--- config.mk ---
export PLATFORM = ihp-sg13g2
export DESIGN_NAME = mem_access_unit_flat
export DESIGN_NICKNAME = d
export VERILOG_FILES = /design/src/rtl/mem_access_unit_if.sv /design/src/rtl/mem_access_unit.sv /design/src/flat_wrapper.sv
export SDC_FILE = /design/constraint.sdc
export NUM_CORES = 1
export LEC_CHECK = 0
export ABC_AREA = 1
export BUFFER_PORTS_ARGS = -buffer_cell sg13g2_buf_4
export CAP_MARGIN = 25
export CELL_PAD_IN_SITES_DETAIL_PLACEMENT = 0
export CELL_PAD_IN_SITES_GLOBAL_PLACEMENT = 2
export CORE_UTILIZATION = 35
export CTS_BUF_LIST = sg13g2_buf_16
export DETAILED_ROUTE_END_ITERATION = 8
export PLACE_DENSITY_LB_ADDON = 0.1
export SYNTH_ARGS = -nofsm -noshare
export SYNTH_HDL_FRONTEND = slang
export SYNTH_SLANG_ARGS = --single-unit
export TNS_END_PERCENT = 20
--- constraint.sdc ---
create_clock -name clk -period 3.95 [get_ports clk]
set_input_delay 0.1975 -clock clk [delete_from_list [all_inputs] [get_ports clk]]
set_output_delay 0.1975 -clock clk [all_outputs]
set_load 0.01 [all_outputs]
--- src/rtl/mem_access_unit_if.sv ---
// Data-bus bundle between the MEM-stage initiator and the data memory.
// One request at a time with a req/ack handshake.
interface mem_access_unit_if;
   logic        dbus_req_o;
   logic        dbus_we_o;
   logic [63:0] dbus_addr_o;
   logic [63:0] dbus_wdata_o;
   logic [7:0]  dbus_be_o;
   logic        dbus_ack_i;
   logic [63:0] dbus_rdata_i;

   modport master (
      output dbus_req_o, dbus_we_o, dbus_addr_o, dbus_wdata_o, dbus_be_o,
      input  dbus_ack_i, dbus_rdata_i
   );

   modport slave (
      input  dbus_req_o, dbus_we_o, dbus_addr_o, dbus_wdata_o, dbus_be_o,
      output dbus_ack_i, dbus_rdata_i
   );
endinterface

--- src/rtl/mem_access_unit.sv ---
// MEM-stage data-memory initiator: one bus transaction at a time, load
// alignment/extension, and pipeline stall while a transaction is in flight.
module mem_access_unit (
   input  logic                    clk,
   input  logic                    rst_n,
   input  logic [63:0]             result_i,
   input  logic [4:0]              reg_write_addr_i,
   input  logic                    reg_write_enable_i,
   input  logic                    mem_valid_i,
   input  logic                    mem_rw_i,
   input  logic                    mem_load_signed_i,
   input  logic [63:0]             mem_data_i,
   input  logic [7:0]              mem_data_byte_valid_i,
   mem_access_unit_if.master       dbus,
   output logic [63:0]             wb_data_o,
   output logic [4:0]              wb_addr_o,
   output logic                    wb_we_o,
   output logic                    stall_req_o,
   output logic                    misalign_o
);

   typedef enum logic [1:0] {IDLE, BUSY, RESP} state_t;

   state_t      state_q, state_d;
   logic        req_q, we_q;
   logic [7:0]  be_q;
   logic [63:0] addr_q, wdata_q, rbuf_q;
   logic        legal;
   logic [63:0] shifted, load_val;

   // Mask must be a naturally aligned 1/2/4/8-byte group starting at the address offset.
   function automatic logic mask_legal(input logic [7:0] m, input logic [2:0] off);
      logic       shape;
      logic [2:0] lo;
      case (m)
         8'h01, 8'h02, 8'h04, 8'h08, 8'h10, 8'h20, 8'h40, 8'h80,
         8'h03, 8'h0C, 8'h30, 8'hC0, 8'h0F, 8'hF0, 8'hFF: shape = 1'b1;
         default:                                          shape = 1'b0;
      endcase
      lo = 3'd0;
      for (int i = 7; i >= 0; i--)
         if (m[i]) lo = i[2:0];
      return shape && (lo == off);
   endfunction

   assign legal   = mask_legal(mem_data_byte_valid_i, result_i[2:0]);
   assign shifted = rbuf_q >> {result_i[2:0], 3'b000};

   always_comb begin
      load_val = shifted;
      case ($countones(be_q))
         1:       load_val = {{56{mem_load_signed_i & shifted[7]}},  shifted[7:0]};
         2:       load_val = {{48{mem_load_signed_i & shifted[15]}}, shifted[15:0]};
         4:       load_val = {{32{mem_load_signed_i & shifted[31]}}, shifted[31:0]};
         default: load_val = shifted;
      endcase
   end

   always_comb begin
      state_d     = state_q;
      stall_req_o = 1'b0;
      misalign_o  = 1'b0;
      wb_we_o     = reg_write_enable_i;
      wb_data_o   = result_i;
      case (state_q)
         IDLE: if (mem_valid_i) begin
            wb_we_o = 1'b0;
            if (legal) begin
               stall_req_o = 1'b1;
               state_d     = BUSY;
            end else begin
               misalign_o = 1'b1;
            end
         end
         BUSY: begin
            stall_req_o = 1'b1;
            wb_we_o     = 1'b0;
            if (dbus.dbus_ack_i) state_d = RESP;
         end
         RESP: begin
            state_d = IDLE;
            wb_we_o = reg_write_enable_i & ~we_q;
            if (!we_q) wb_data_o = load_val;
         end
         default: state_d = IDLE;
      endcase
   end

   always_ff @(posedge clk or negedge rst_n) begin
      if (!rst_n) begin
         state_q <= IDLE;
         req_q   <= 1'b0;
         we_q    <= 1'b0;
         be_q    <= 8'h00;
         addr_q  <= 64'h0;
         wdata_q <= 64'h0;
         rbuf_q  <= 64'h0;
      end else begin
         state_q <= state_d;
         if (state_q == IDLE && mem_valid_i && legal) begin
            req_q   <= 1'b1;
            we_q    <= mem_rw_i;
            be_q    <= mem_data_byte_valid_i;
            wdata_q <= mem_data_i;
            addr_q  <= {result_i[63:3], 3'b000};
         end
         if (state_q == BUSY && dbus.dbus_ack_i) begin
            req_q  <= 1'b0;
            rbuf_q <= dbus.dbus_rdata_i;
         end
      end
   end

   assign dbus.dbus_req_o   = req_q;
   assign dbus.dbus_we_o    = we_q;
   assign dbus.dbus_be_o    = be_q;
   assign dbus.dbus_addr_o  = addr_q;
   assign dbus.dbus_wdata_o = wdata_q;
   assign wb_addr_o         = reg_write_addr_i;

endmodule
--- src/flat_wrapper.sv ---
// flat-port wrapper written by rule: the top's interface ports become plain ports
module mem_access_unit_flat 
  (clk, rst_n, result_i, reg_write_addr_i, reg_write_enable_i, mem_valid_i, mem_rw_i, mem_load_signed_i, mem_data_i, mem_data_byte_valid_i, wb_data_o, wb_addr_o, wb_we_o, stall_req_o, misalign_o, dbus_dbus_req_o, dbus_dbus_we_o, dbus_dbus_addr_o, dbus_dbus_wdata_o, dbus_dbus_be_o, dbus_dbus_ack_i, dbus_dbus_rdata_i);
  mem_access_unit_if dbus_i ();
  input  logic clk;
  input  logic rst_n;
  input  logic [63:0] result_i;
  input  logic [4:0] reg_write_addr_i;
  input  logic reg_write_enable_i;
  input  logic mem_valid_i;
  input  logic mem_rw_i;
  input  logic mem_load_signed_i;
  input  logic [63:0] mem_data_i;
  input  logic [7:0] mem_data_byte_valid_i;
  output logic [63:0] wb_data_o;
  output logic [4:0] wb_addr_o;
  output logic wb_we_o;
  output logic stall_req_o;
  output logic misalign_o;
  output wire logic [$bits(dbus_i.dbus_req_o)-1:0] dbus_dbus_req_o;
  output wire logic [$bits(dbus_i.dbus_we_o)-1:0] dbus_dbus_we_o;
  output wire logic [$bits(dbus_i.dbus_addr_o)-1:0] dbus_dbus_addr_o;
  output wire logic [$bits(dbus_i.dbus_wdata_o)-1:0] dbus_dbus_wdata_o;
  output wire logic [$bits(dbus_i.dbus_be_o)-1:0] dbus_dbus_be_o;
  input wire logic [$bits(dbus_i.dbus_ack_i)-1:0] dbus_dbus_ack_i;
  input wire logic [$bits(dbus_i.dbus_rdata_i)-1:0] dbus_dbus_rdata_i;
  assign dbus_dbus_req_o = dbus_i.dbus_req_o;
  assign dbus_dbus_we_o = dbus_i.dbus_we_o;
  assign dbus_dbus_addr_o = dbus_i.dbus_addr_o;
  assign dbus_dbus_wdata_o = dbus_i.dbus_wdata_o;
  assign dbus_dbus_be_o = dbus_i.dbus_be_o;
  assign dbus_i.dbus_ack_i = dbus_dbus_ack_i;
  assign dbus_i.dbus_rdata_i = dbus_dbus_rdata_i;
  mem_access_unit u_core (.clk(clk), .rst_n(rst_n), .result_i(result_i), .reg_write_addr_i(reg_write_addr_i), .reg_write_enable_i(reg_write_enable_i), .mem_valid_i(mem_valid_i), .mem_rw_i(mem_rw_i), .mem_load_signed_i(mem_load_signed_i), .mem_data_i(mem_data_i), .mem_data_byte_valid_i(mem_data_byte_valid_i), .dbus(dbus_i), .wb_data_o(wb_data_o), .wb_addr_o(wb_addr_o), .wb_we_o(wb_we_o), .stall_req_o(stall_req_o), .misalign_o(misalign_o));
endmodule
# After elaboration in Yosys (flattened, before gate mapping)
# Cells that the tools add are included.
# word_totals
elab_cells	78
reg_bits	201
# op_classes
n_addsub	7
shifts	1
mux	26
reduce_logical	8
bitwise	5
n_eq_ne	24
# op_table
cell	count
$pmux 64 s3	1
$mux 64	2
$add 32x32->32	3
$shr 64x6->64	1
$eq 32x1->1 const B	1
$eq 32x2->1 const B	1
$eq 32x3->1 const B	1
$eq 8x8->1 const B	4
$eq 8x4->1 const B	3
$mux 3	8
$eq 8x2->1 const B	2
$eq 8x6->1 const B	2
$reduce_or 15->1	1
$mux 1	9
$add 1x1->2	4
$eq 8x1->1 const B	1
$eq 8x3->1 const B	1
$eq 8x5->1 const B	1
$eq 8x7->1 const B	1
$mux 2	3
$and 1x1->1	4
$logic_and 1x1->1	4
$ne 2x2->1 const B	2
$pmux 2 s2	1
10 further kinds	10

# Depth between registers and ports, before layout
# Gate-level depths: netlist (run 1).
# depth
word_depth	13
depth_mapped	17

# Least setup slack after synthesis (run 1)
# Ideal clock, no wire load.
# synth_timing
kind	reg2out
startpoint	register u_core.be_q[6] (netlist: u_core.dbus.dbus_be_o[6])
endpoint	output wb_data_o[37]
stages_incl_launch_ff	14
setup_slack_ns	2.301
n_path_buf	2
arrival_ns	1.451
required_time_ns	3.753
path_cell_list	dfrbpq_1 -> xnor2_1 -> xnor2_1 -> xnor2_1 -> xnor2_1 -> nor2b_2 -> inv_2 -> nor3_2 -> nor2_2 -> buf_8 -> nand2_2 -> buf_8 -> nand2_2 -> nand2_1
# synth_between
elab_chain_len	7
word_cells_on_any_way	9
classes_between	add/sub: 3; eq/ne: 3; mux: 3
# synth_rtl
item	line	source
start, declared	mem_access_unit.sv:26	logic [7:0] be_q;
start signal, assigned	mem_access_unit.sv:103	be_q <= mem_data_byte_valid_i;
$add 1x1->2 (implied by the code) (*)	mem_access_unit.sv:51	case ($countones(be_q))
$add 32x32->32 (implied by the code) (*) (2 in a row)	mem_access_unit.sv:51	
$eq 32x3->1, or another cell as far along	mem_access_unit.sv:51	
$pmux 64 s3 (*)	mem_access_unit.sv:51	
$mux 64 (*)	mem_access_unit.sv:83	if (!we_q) wb_data_o = load_val;
$mux 64 (*)	mem_access_unit.sv:65	case (state_q)
end, declared	flat_wrapper.sv:15	output logic [63:0] wb_data_o;
# Every way passes the cells marked *; elsewhere a longest branch is shown, timed or not.

# Final worst setup path (run 1)
# layout_timing
startpoint	register u_core.be_q[5] (netlist: u_core.dbus.dbus_be_o[5])
endpoint	output wb_data_o[49]
# Same word-level chain as after synthesis.

==> flow_summary.toml, run 1 <==
[finish]
n_antenna_cell = 0
area_growth_pct = 39.0
drive_above_1_share_pct = 30.0
nets = 1937
nFillCells = 3206

[sta]
setup_tns_ns = 0
setup_viol = 0
slew_violations = 0
holdWs_ns = 0.121
fmax_mhz = 386
rsz0062_at_grt = "false"
finalCritPeriodShare_pct = 65.6
slew_headroom_pct = 84.5
clock_skew_ns = 0.0136
drv_fanout = 0
final_hold_viol_count = 0
worstMarginPinSlew_ns = 0.388
period_minus_slack_ns = 2.59

[cts]
cts_setup_buffers = 0
path_clk_slew_ns = 0.02
cts-hold-fix-buffers = 0
clkLatencyLatePin_ns = 0.26
cts_made_buffers = 31
cts_max_level = 2
ctsResizeCount = 0
cts_tree = "built"
cts_max_path_buffers = 3
clkSinkCount = 201
root_buffer = "buf_16"

[global_route]
antenna_found_initial = 0
grt_max_degree = 9
grt_use_total_pct = 10.4
overflow = 0
grt_pass1_wl_um = 85300
grt_pass1_vias = 10701

[route]
drt-initial-drc-count = 514
wl_metal2_um = 29900
routedWlPerCell_um = 35.0
drc = 0
antenna_left = 0
highest_layer = "Metal5"
vias = 9965
viasPerCell = 5.77
wirelength_um = 60400
firstDrtPassIters = 4
wl_metal3_um = 29800
wl_metal4_um = 625

[logic_synthesis]
synth_area_leaders = "dfrbpq_1 (50%), mux2_1 (11%), nand2_1 (7.4%)"
synth_cells = 1229
ys_warn_count = 1
seq_area_frac_synth_pct = 49.9
synth_top_area_share_pct = 49.9
syn-mean-instance-area_um2 = 16.0
yosys.area.top_type = "dfrbpq_1"
synth_area_um2 = 19700
ys_types = 31
synth-seq-cells = 201

[worst_setup_path]
critPathTopFamily = "buffers and inverters"
worstPathMaxFanout = 8
crit_end = "wb_data_o[49]"
crit_path_end_kind = "output pin"
worstReg2RegEnd = "u_core.dbus.dbus_addr_o[46]$_DFFE_PN0P_"
ff2ff_setup_slack_ns = 2.26
cp-start-kind = "register"
crit_top_cell = "xnor2_1"
critical_path_buf_inv_count = 4
cp.required_ns = 3.75
crit_path_start = "u_core.dbus.dbus_be_o[5]$_DFFE_PN0P_"
crit_slowest_cell = "buf_1"
crit_chain = "xnor2_1 -> xnor2_1 -> xnor2_1 -> xnor2_1 -> nor2b_2 -> inv_2 -> nor3_2 -> nor2_2 -> nand2_2 -> buf_1 -> buf_1 -> nand2_2 -> nand2_2 -> buf_4"
path_depth = 14
arrival_ns = 2.39
r2r_cells = 8
reg2reg_from = "u_core.state_q[0]$_DFFE_PN0P_"
slowest_delay_ns = 0.28
crit_type = "register to output pin"

[placed_design]
numPortBuffers = 408
dpl.hpwl_um = 52200
gp_congestion = 0.564

[pwr]
power_density_nw_per_um2 = 269
ir_worst_vdd_uv = 9910
leakagePower_nw = 1970

[run]
drv_cap = 0

[die]
taps = 0
num_rows = 62
die_y_um = 272
initial_core_util_pct = 35.6
die_w_um = 272
core_um2 = 55500
die_area_um2 = 74200
io_pins = 422

[status]
status = "finished, final reports clean"

[worst_hold_path]
min_path_cells = 3
hp-class = "primary input to register"
==> placed cells by master (no fill, tap or decap) <==
cell / netlist / routed
a22oi_1: 30 / 30
a21o_1: 5 / 5
a221oi_1: 14 / 14
a21oi_2: 3 / 3
and3_1: 2 / 2
xnor2_1: 6 / 6
nor3_1: 6 / 6
nor2b_2: 1 / 1
nor2_2: 2 / 2
a21oi_1: 62 / 62
buf_4: 3 / 408
dfrbpq_1: 201 / 201
nand2_2: 64 / 64
tielo: 1 / 3
nand2_1: 200 / 200
xor2_1: 2 / 2
buf_1: 55 / 141
nor3_2: 2 / 2
nor2_1: 62 / 62
or2_1: 2 / 2
nor2b_1: 5 / 5
nand2b_1: 32 / 32
inv_2: 2 / 2
nand3_1: 65 / 65
buf_2: 25 / 2
mux2_1: 121 / 121
o21ai_1: 120 / 120
buf_16: 0 / 34
nand4_1: 1 / 1
and2_1: 5 / 5
inv_1: 123 / 124
==> Yosys cell counts <==
cell type and n:
a221oi_1 14, nor2_2 2, buf_1 55, tielo 1
buf_2 25, nand4_1 1, xor2_1 2, dfrbpq_1 201
nand2_1 200, a21oi_2 3, and3_1 2, nand3_1 65
mux2_1 121, inv_1 123, nor2b_2 1, buf_8 7
nor2_1 62, nor2b_1 5, nand2b_1 32, nor3_2 2
or2_1 2, nor3_1 6, a21o_1 5, inv_2 2
o21ai_1 120, a22oi_1 30, and2_1 5, xnor2_1 6
nand2_2 64, a21oi_1 62, buf_4 3
==> sequential cells by signal, indices dropped and copies added, names as in the netlist <==
register                  flops
u_core.state_q                2
u_core.rbuf_q                64
u_core.dbus.dbus_addr_o      61
u_core.dbus.dbus_we_o         1
u_core.dbus.dbus_req_o        1
u_core.dbus.dbus_be_o         8
u_core.dbus.dbus_wdata_o     64
==> metal layers <==
metal / global-route usage, % / vias to the layer above
Metal1: - / 5193
Metal3: 18.6 / 126
Metal4: 0.00579 / 6
Metal2: 23.2 / 4640
Metal5: 0 / -
==> worst min path at each step <==
stage                                                  startpoint                                       to
after floorplan                      u_core.rbuf_q[0]$_DFFE_PN0P_             u_core.rbuf_q[0]$_DFFE_PN0P_
after global placement    u_core.dbus.dbus_addr_o[23]$_DFFE_PN0P_  u_core.dbus.dbus_addr_o[23]$_DFFE_PN0P_
after detailed placement  u_core.dbus.dbus_addr_o[28]$_DFFE_PN0P_  u_core.dbus.dbus_addr_o[28]$_DFFE_PN0P_
after CTS                                   dbus_dbus_rdata_i[22]            u_core.rbuf_q[22]$_DFFE_PN0P_
after global routing                        dbus_dbus_rdata_i[21]            u_core.rbuf_q[21]$_DFFE_PN0P_
final                                       dbus_dbus_rdata_i[22]            u_core.rbuf_q[22]$_DFFE_PN0P_
==> per-stage QoR <==
stage | setup WS [ns] | utilization (%) | instance area, µm² | power, mW | instances
3_3_place_gp | 1.57 | 46.6 | 25900 | 5.53 | 1692
4_1_cts | 1.28 | 49.4 | 27400 | 7.41 | 1727
6_report | 1.36 | 49.4 | 27400 | 7.38 | 1727
5_1_grt | 1.04 | 49.4 | 27400 | 7.68 | 1727
3_5_place_dp | 1.60 | 46.6 | 25900 | 5.53 | 1692
2_1_floorplan | 2.30 | - | 19700 | 4.62 | 1231
==> kinds of logic after synthesis <==
group / share of synthesized area, %
AO/OA/AOI/OAI: 11.6
XOR/XNOR: 0.589
buffers and inverters: 7.70
flip-flops: 49.9
multiplexers: 11.1
other: 0.0368
AND/OR/NAND/NOR: 19.0
==> layout make-up <==
class	count	area, µm²	area share [%]
sequential	201	9850	35.9
multi-input combinational	812	8340	30.4
timing repair buffer	551	6960	25.4
clock buffer	34	1540	5.63
inverter	125	684	2.50
tie	3	21.8	0.0794
clock inverter	1	5.44	0.0199
==> worst register-to-register path: stages (launching register included) <==
cell and delay [ns]:
dfrbpq_1 0.20, nor3_1 0.15, nand3_1 0.24, buf_2 0.19
buf_1 0.18, buf_1 0.17, buf_1 0.16, buf_1 0.15
o21ai_1 0.12
==> where the power goes <==
part           internal [mW]  switching, mW
combinational          0.879          0.990
clock                   1.25          0.630
sequential              3.42          0.210
Note: power is estimated with default switching activity, not from simulation.
==> run 2, diff against run 1 <==
- CORE_UTILIZATION: 35 -> 32
- clock period: 3.95 -> 2.6 ns (I/O delays scaled with it)
==> run 2 against run 1 <==
- sequential power rose by 52%
- critical path type unchanged
- clock-buffer cell count did not move
- worst setup slack got worse by 1.1 ns
- largest power group unchanged
- power rose by 53%
- global-route usage fell by 0.24 points
==> flow_summary.toml, run 2 (synthesized netlist as in run 1, its figures left out) <==
[worst_setup_path]
crit_type = "register to output pin"
cp-start-kind = "register"
crit_path_end_kind = "output pin"
r2r_cells = 6
reg2reg_from = "u_core.state_q[0]$_DFFE_PN0P_"
crit_path_start = "u_core.dbus.dbus_be_o[5]$_DFFE_PN0P_"
worstReg2RegEnd = "u_core.dbus.dbus_wdata_o[15]$_DFFE_PN0P_"
ff2ff_setup_slack_ns = 1.08
worstPathMaxFanout = 8
cp.required_ns = 2.47
arrival_ns = 2.18

[placed_design]
placed_cell_area_um2 = 26000
gp_congestion = 0.554
dpl.hpwl_um = 54300
numPortBuffers = 408

[sta]
setup_viol = 0
clock_skew_ns = 0.00425
setup_tns_ns = 0
slew_violations = 0
finalCritPeriodShare_pct = 88.8
worstMarginPinSlew_ns = 0.404
fmax_mhz = 433
drv_fanout = 0
rsz0062_at_grt = "true"
period_minus_slack_ns = 2.31
final_hold_viol_count = 0
slew_headroom_pct = 83.9

[die]
taps = 0
die_w_um = 283
die_area_um2 = 80200
initial_core_util_pct = 32.4
core_um2 = 60900
die_y_um = 283
io_pins = 422
num_rows = 65

[cts]
path_clk_slew_ns = 0.02
cts_made_buffers = 31
clkSinkCount = 201
cts_tree = "built"
cts_max_level = 2
clkLatencyLatePin_ns = 0.25
root_buffer = "buf_16"
cts_max_path_buffers = 3

[route]
firstDrtPassIters = 7
drc = 0
viasPerCell = 5.77
wirelength_um = 63100
drt-initial-drc-count = 469
routedWlPerCell_um = 36.1
vias = 10093
antenna_left = 0

[global_route]
grt_pass1_vias = 10919
antenna_found_initial = 0
grt_pass1_wl_um = 89700
grt_use_total_pct = 10.1
grt_max_degree = 9
overflow = 0

[worst_hold_path]
whs_endpoint = "u_core.rbuf_q[22]$_DFFE_PN0P_"
hold_start = "dbus_dbus_rdata_i[22]"
hp-class = "primary input to register"
min_path_cells = 3

[finish]
final_common_cell = "buf_4"
drive_above_1_share_pct = 30.7
n_antenna_cell = 0
nets = 1958
layout_common_cells = "buf_4 (412), dfrbpq_1 (201), nand2_1 (200), buf_1 (145), inv_1 (124)"
nFillCells = 3639
area_growth_pct = 40.1
finalCoreUtilization_pct = 45.4
design_area_um2 = 27600

[status]
status = "finished, final reports clean"

[pwr]
total_power_mw = 11.3
leakagePower_nw = 2300
ir_worst_vdd_uv = 10000
power_density_nw_per_um2 = 409

[run]
drv_cap = 0
==> run 2: changes by cell type in the layout (fill, tap and decap cells not counted), sizes merged <==
cell | previous run | this run
buf | 585 | 606
==> run 2: timing repair <==
item	4_1_cts	5_1_grt
gates resized for setup	0	3
setup endpoints to repair	0	19
setup buffers	0	9
hold buffers	0	0
==> run 2: worst max path at each step <==
stage,endpoint,slack [ns],cells past startpoint
6_report,wb_data_o[38],0.29,13
5_1_grt,wb_data_o[36],-0.009,15
4_1_cts,wb_data_o[36],0.10,15
3_5_place_dp,wb_data_o[36],0.42,15
3_3_place_gp,wb_data_o[46],0.37,15
2_1_floorplan,wb_data_o[37],1.02,13
==> run 2: stage by stage <==
stage	setup WS [ns]	std cells	hold WS (ns)
after floorplan	1.02	1231	0.227
after global placement	0.373	1704	0.260
after detailed placement	0.417	1704	0.260
after CTS	0.103	1739	0.0176
after global routing	-0.00897	1748	0.00883
final	0.290	1748	0.0558
==> run 2: worst max-delay path: stages, from the launching register on <==
cell      delay, ns
dfrbpq_1       0.23
xnor2_1        0.16
xnor2_1        0.13
xnor2_1        0.16
xnor2_1        0.18
nand2b_1       0.12
nor2_2         0.07
a21oi_2        0.10
buf_2          0.13
buf_1          0.13
buf_2          0.16
nand3_1        0.18
nand2_2        0.07
buf_4          0.10
==> run 2: routing by layer <==
metal	track usage, %	share of wire, %	wire [µm]
Metal2	22.6	49	30700
Metal3	18.1	50	31600
Metal4	0.139	1.2	784
Metal5	0	0	0
==> run 2: final cells by class <==
type / count / area [µm²] / area share, %
inverters: 125 / 684 / 2.48
clock buffers: 34 / 1540 / 5.58
tie cells: 3 / 21.8 / 0.0788
multi-input cells: 812 / 8350 / 30.2
flip-flops and latches: 201 / 9850 / 35.7
repair buffers: 572 / 7170 / 26.0
clock inverters: 1 / 5.44 / 0.0197
==> run 2: power breakdown <==
group	total [mW]	switching [mW]	internal [mW]
clock	2.87	0.971	1.90
combinational	2.92	1.53	1.39
sequential	5.51	0.317	5.19
total	11.3	2.82	8.48
==> run 3, diff against run 2 <==
- CORE_ASPECT_RATIO: default -> 0.75
==> run 3 against run 2 <==
- cell count fell by 0.40%
- sequential power is essentially flat
- via count shrank 1.7%
- register-to-register slack improved by 0.03 ns
- largest cell class unchanged
==> flow_summary.toml, run 3 (synthesized netlist as in run 1, its figures left out) <==
[status]
status = "finished, final reports clean"

[cts]
clkLatencyLatePin_ns = 0.26
cts_max_level = 2
cts_max_path_buffers = 3
path_clk_slew_ns = 0.02
cts_tree = "built"
cts_made_buffers = 31
root_buffer = "buf_16"
clkSinkCount = 201

[global_route]
grt_pass1_wl_um = 87100
grt_pass1_vias = 10858
overflow = 0
grt_max_degree = 9
grt_use_total_pct = 9.81
antenna_found_initial = 0

[die]
core_um2 = 60600
io_pins = 422
die_y_um = 250
die_area_um2 = 80400
die_w_um = 322
num_rows = 56
taps = 0
initial_core_util_pct = 32.6

[worst_setup_path]
worstReg2RegEnd = "u_core.rbuf_q[26]$_DFFE_PN0P_"
arrival_ns = 2.21
worstPathMaxFanout = 8
crit_slowest_cell = "dfrbpq_1"
critPathTopFamily = "XOR/XNOR gates"
ff2ff_setup_slack_ns = 1.11
critical_path_buf_inv_count = 3
crit_chain = "xnor2_1 -> xnor2_1 -> xnor2_1 -> xnor2_1 -> nand2b_1 -> nor2_2 -> a21oi_2 -> buf_1 -> buf_1 -> nand3_1 -> nand2_2 -> buf_4"
crit_type = "register to output pin"
r2r_cells = 7
reg2reg_from = "u_core.state_q[0]$_DFFE_PN0P_"
slowest_delay_ns = 0.22
crit_path_end_kind = "output pin"
cp.required_ns = 2.47
cp-start-kind = "register"
crit_top_cell = "xnor2_1"

[route]
vias = 9917
wirelength_um = 61500
viasPerCell = 5.70
wl_metal2_um = 30300
wl_metal4_um = 423
drt-initial-drc-count = 330
routedWlPerCell_um = 35.3
antenna_left = 0
firstDrtPassIters = 4
drc = 0
wl_metal3_um = 30700

[finish]
nets = 1951
final_common_cell = "buf_4"
design_area_um2 = 27600
area_growth_pct = 39.8
layout_common_cells = "buf_4 (411), dfrbpq_1 (201), nand2_1 (200), buf_1 (148), inv_1 (124)"
n_antenna_cell = 0
finalCoreUtilization_pct = 45.5
layout.cells.non_filler = 1741
drive_above_1_share_pct = 30.2

[sta]
period_minus_slack_ns = 2.34
slew_headroom_pct = 84.7
setup_tns_ns = 0
fmax_mhz = 427
holdWs_ns = 0.0524
slew_violations = 0
worstMarginPinSlew_ns = 0.384
final_hold_viol_count = 0
setup_viol = 0
finalCritPeriodShare_pct = 90.0
drv_fanout = 0
clock_skew_ns = 0.00902
rsz0062_at_grt = "false"
worst_slack_ns = 0.260

[placed_design]
dpl.hpwl_um = 53200
numPortBuffers = 408
place_ws_ns = 0.477
gp_congestion = 0.540
dp.cells = 1701
placed_cell_area_um2 = 26000

[run]
drv_cap = 0

[worst_hold_path]
hold_start = "dbus_dbus_rdata_i[62]"
whs_endpoint = "u_core.rbuf_q[62]$_DFFE_PN0P_"
min_path_cells = 3
hp-class = "primary input to register"

[pwr]
ir_worst_vdd_uv = 18700
total_power_mw = 11.3
leakagePower_nw = 2270
power_density_nw_per_um2 = 410
run 3: cell count changes in the layout (fill, tap and decap cells not counted):
cell,previous run,this run
buf_1,145,148
buf_2,15,5
buf_8,0,1
buf_4,412,411
run 3: worst max path at each step:
| stage | start | to | slack [ns] | depth (start not counted) |
|---|---|---|---|---|
| finish | u_core.dbus.dbus_be_o[7]$_DFFE_PN0P_ | wb_data_o[52] | 0.26 | 12 |
| CTS | u_core.dbus.dbus_be_o[6]$_DFFE_PN0P_ | wb_data_o[26] | 0.16 | 13 |
| floorplan | u_core.dbus.dbus_be_o[6]$_DFFE_PN0P_ | wb_data_o[37] | 1.02 | 13 |
| global placement | u_core.dbus.dbus_be_o[6]$_DFFE_PN0P_ | wb_data_o[52] | 0.49 | 12 |
| detailed placement | u_core.dbus.dbus_be_o[6]$_DFFE_PN0P_ | wb_data_o[26] | 0.48 | 13 |
| global route | u_core.dbus.dbus_be_o[6]$_DFFE_PN0P_ | wb_data_o[52] | 0.002 | 12 |
run 3: tightest hold or removal path: cells and delay by family:
kind	cells	cell delay, ns
AO/OA/AOI/OAI	1	0.03
buffers and inverters	1	0.06
AND/OR/NAND/NOR	1	0.06
run 3: cell type report:
class | instances | area, µm²
sequential | 201 | 9850
clock inverter | 1 | 5.44
fill | 3666 | 33000
inverter | 125 | 684
timing repair buffer | 565 | 7110
clock buffer | 34 | 1540
multi-input combinational | 812 | 8350
tie | 3 | 21.8
run 3: where the power goes:
| group | switching, mW | total [mW] | internal (mW) |
|---|---|---|---|
| clock | 0.951 | 2.85 | 1.90 |
| sequential | 0.325 | 5.52 | 5.19 |
| combinational | 1.52 | 2.93 | 1.41 |
run 3: what timing repair did:
item / in CTS / in global routing
gates resized for setup: 0 / 3
setup endpoints to repair: 0 / 20
hold buffers: 0 / 0
setup buffers: 0 / 5
run 3: metal layers:
| layer | vias up | GRT usage, % | part of all wire, % |
|---|---|---|---|
| Metal5 | - | 0 | 0.0081 |
| Metal3 | 104 | 17.9 | 50 |
| Metal1 | 5243 | - | - |
| Metal2 | 4568 | 21.5 | 49 |
| Metal4 | 2 | 0.0107 | 0.69 |
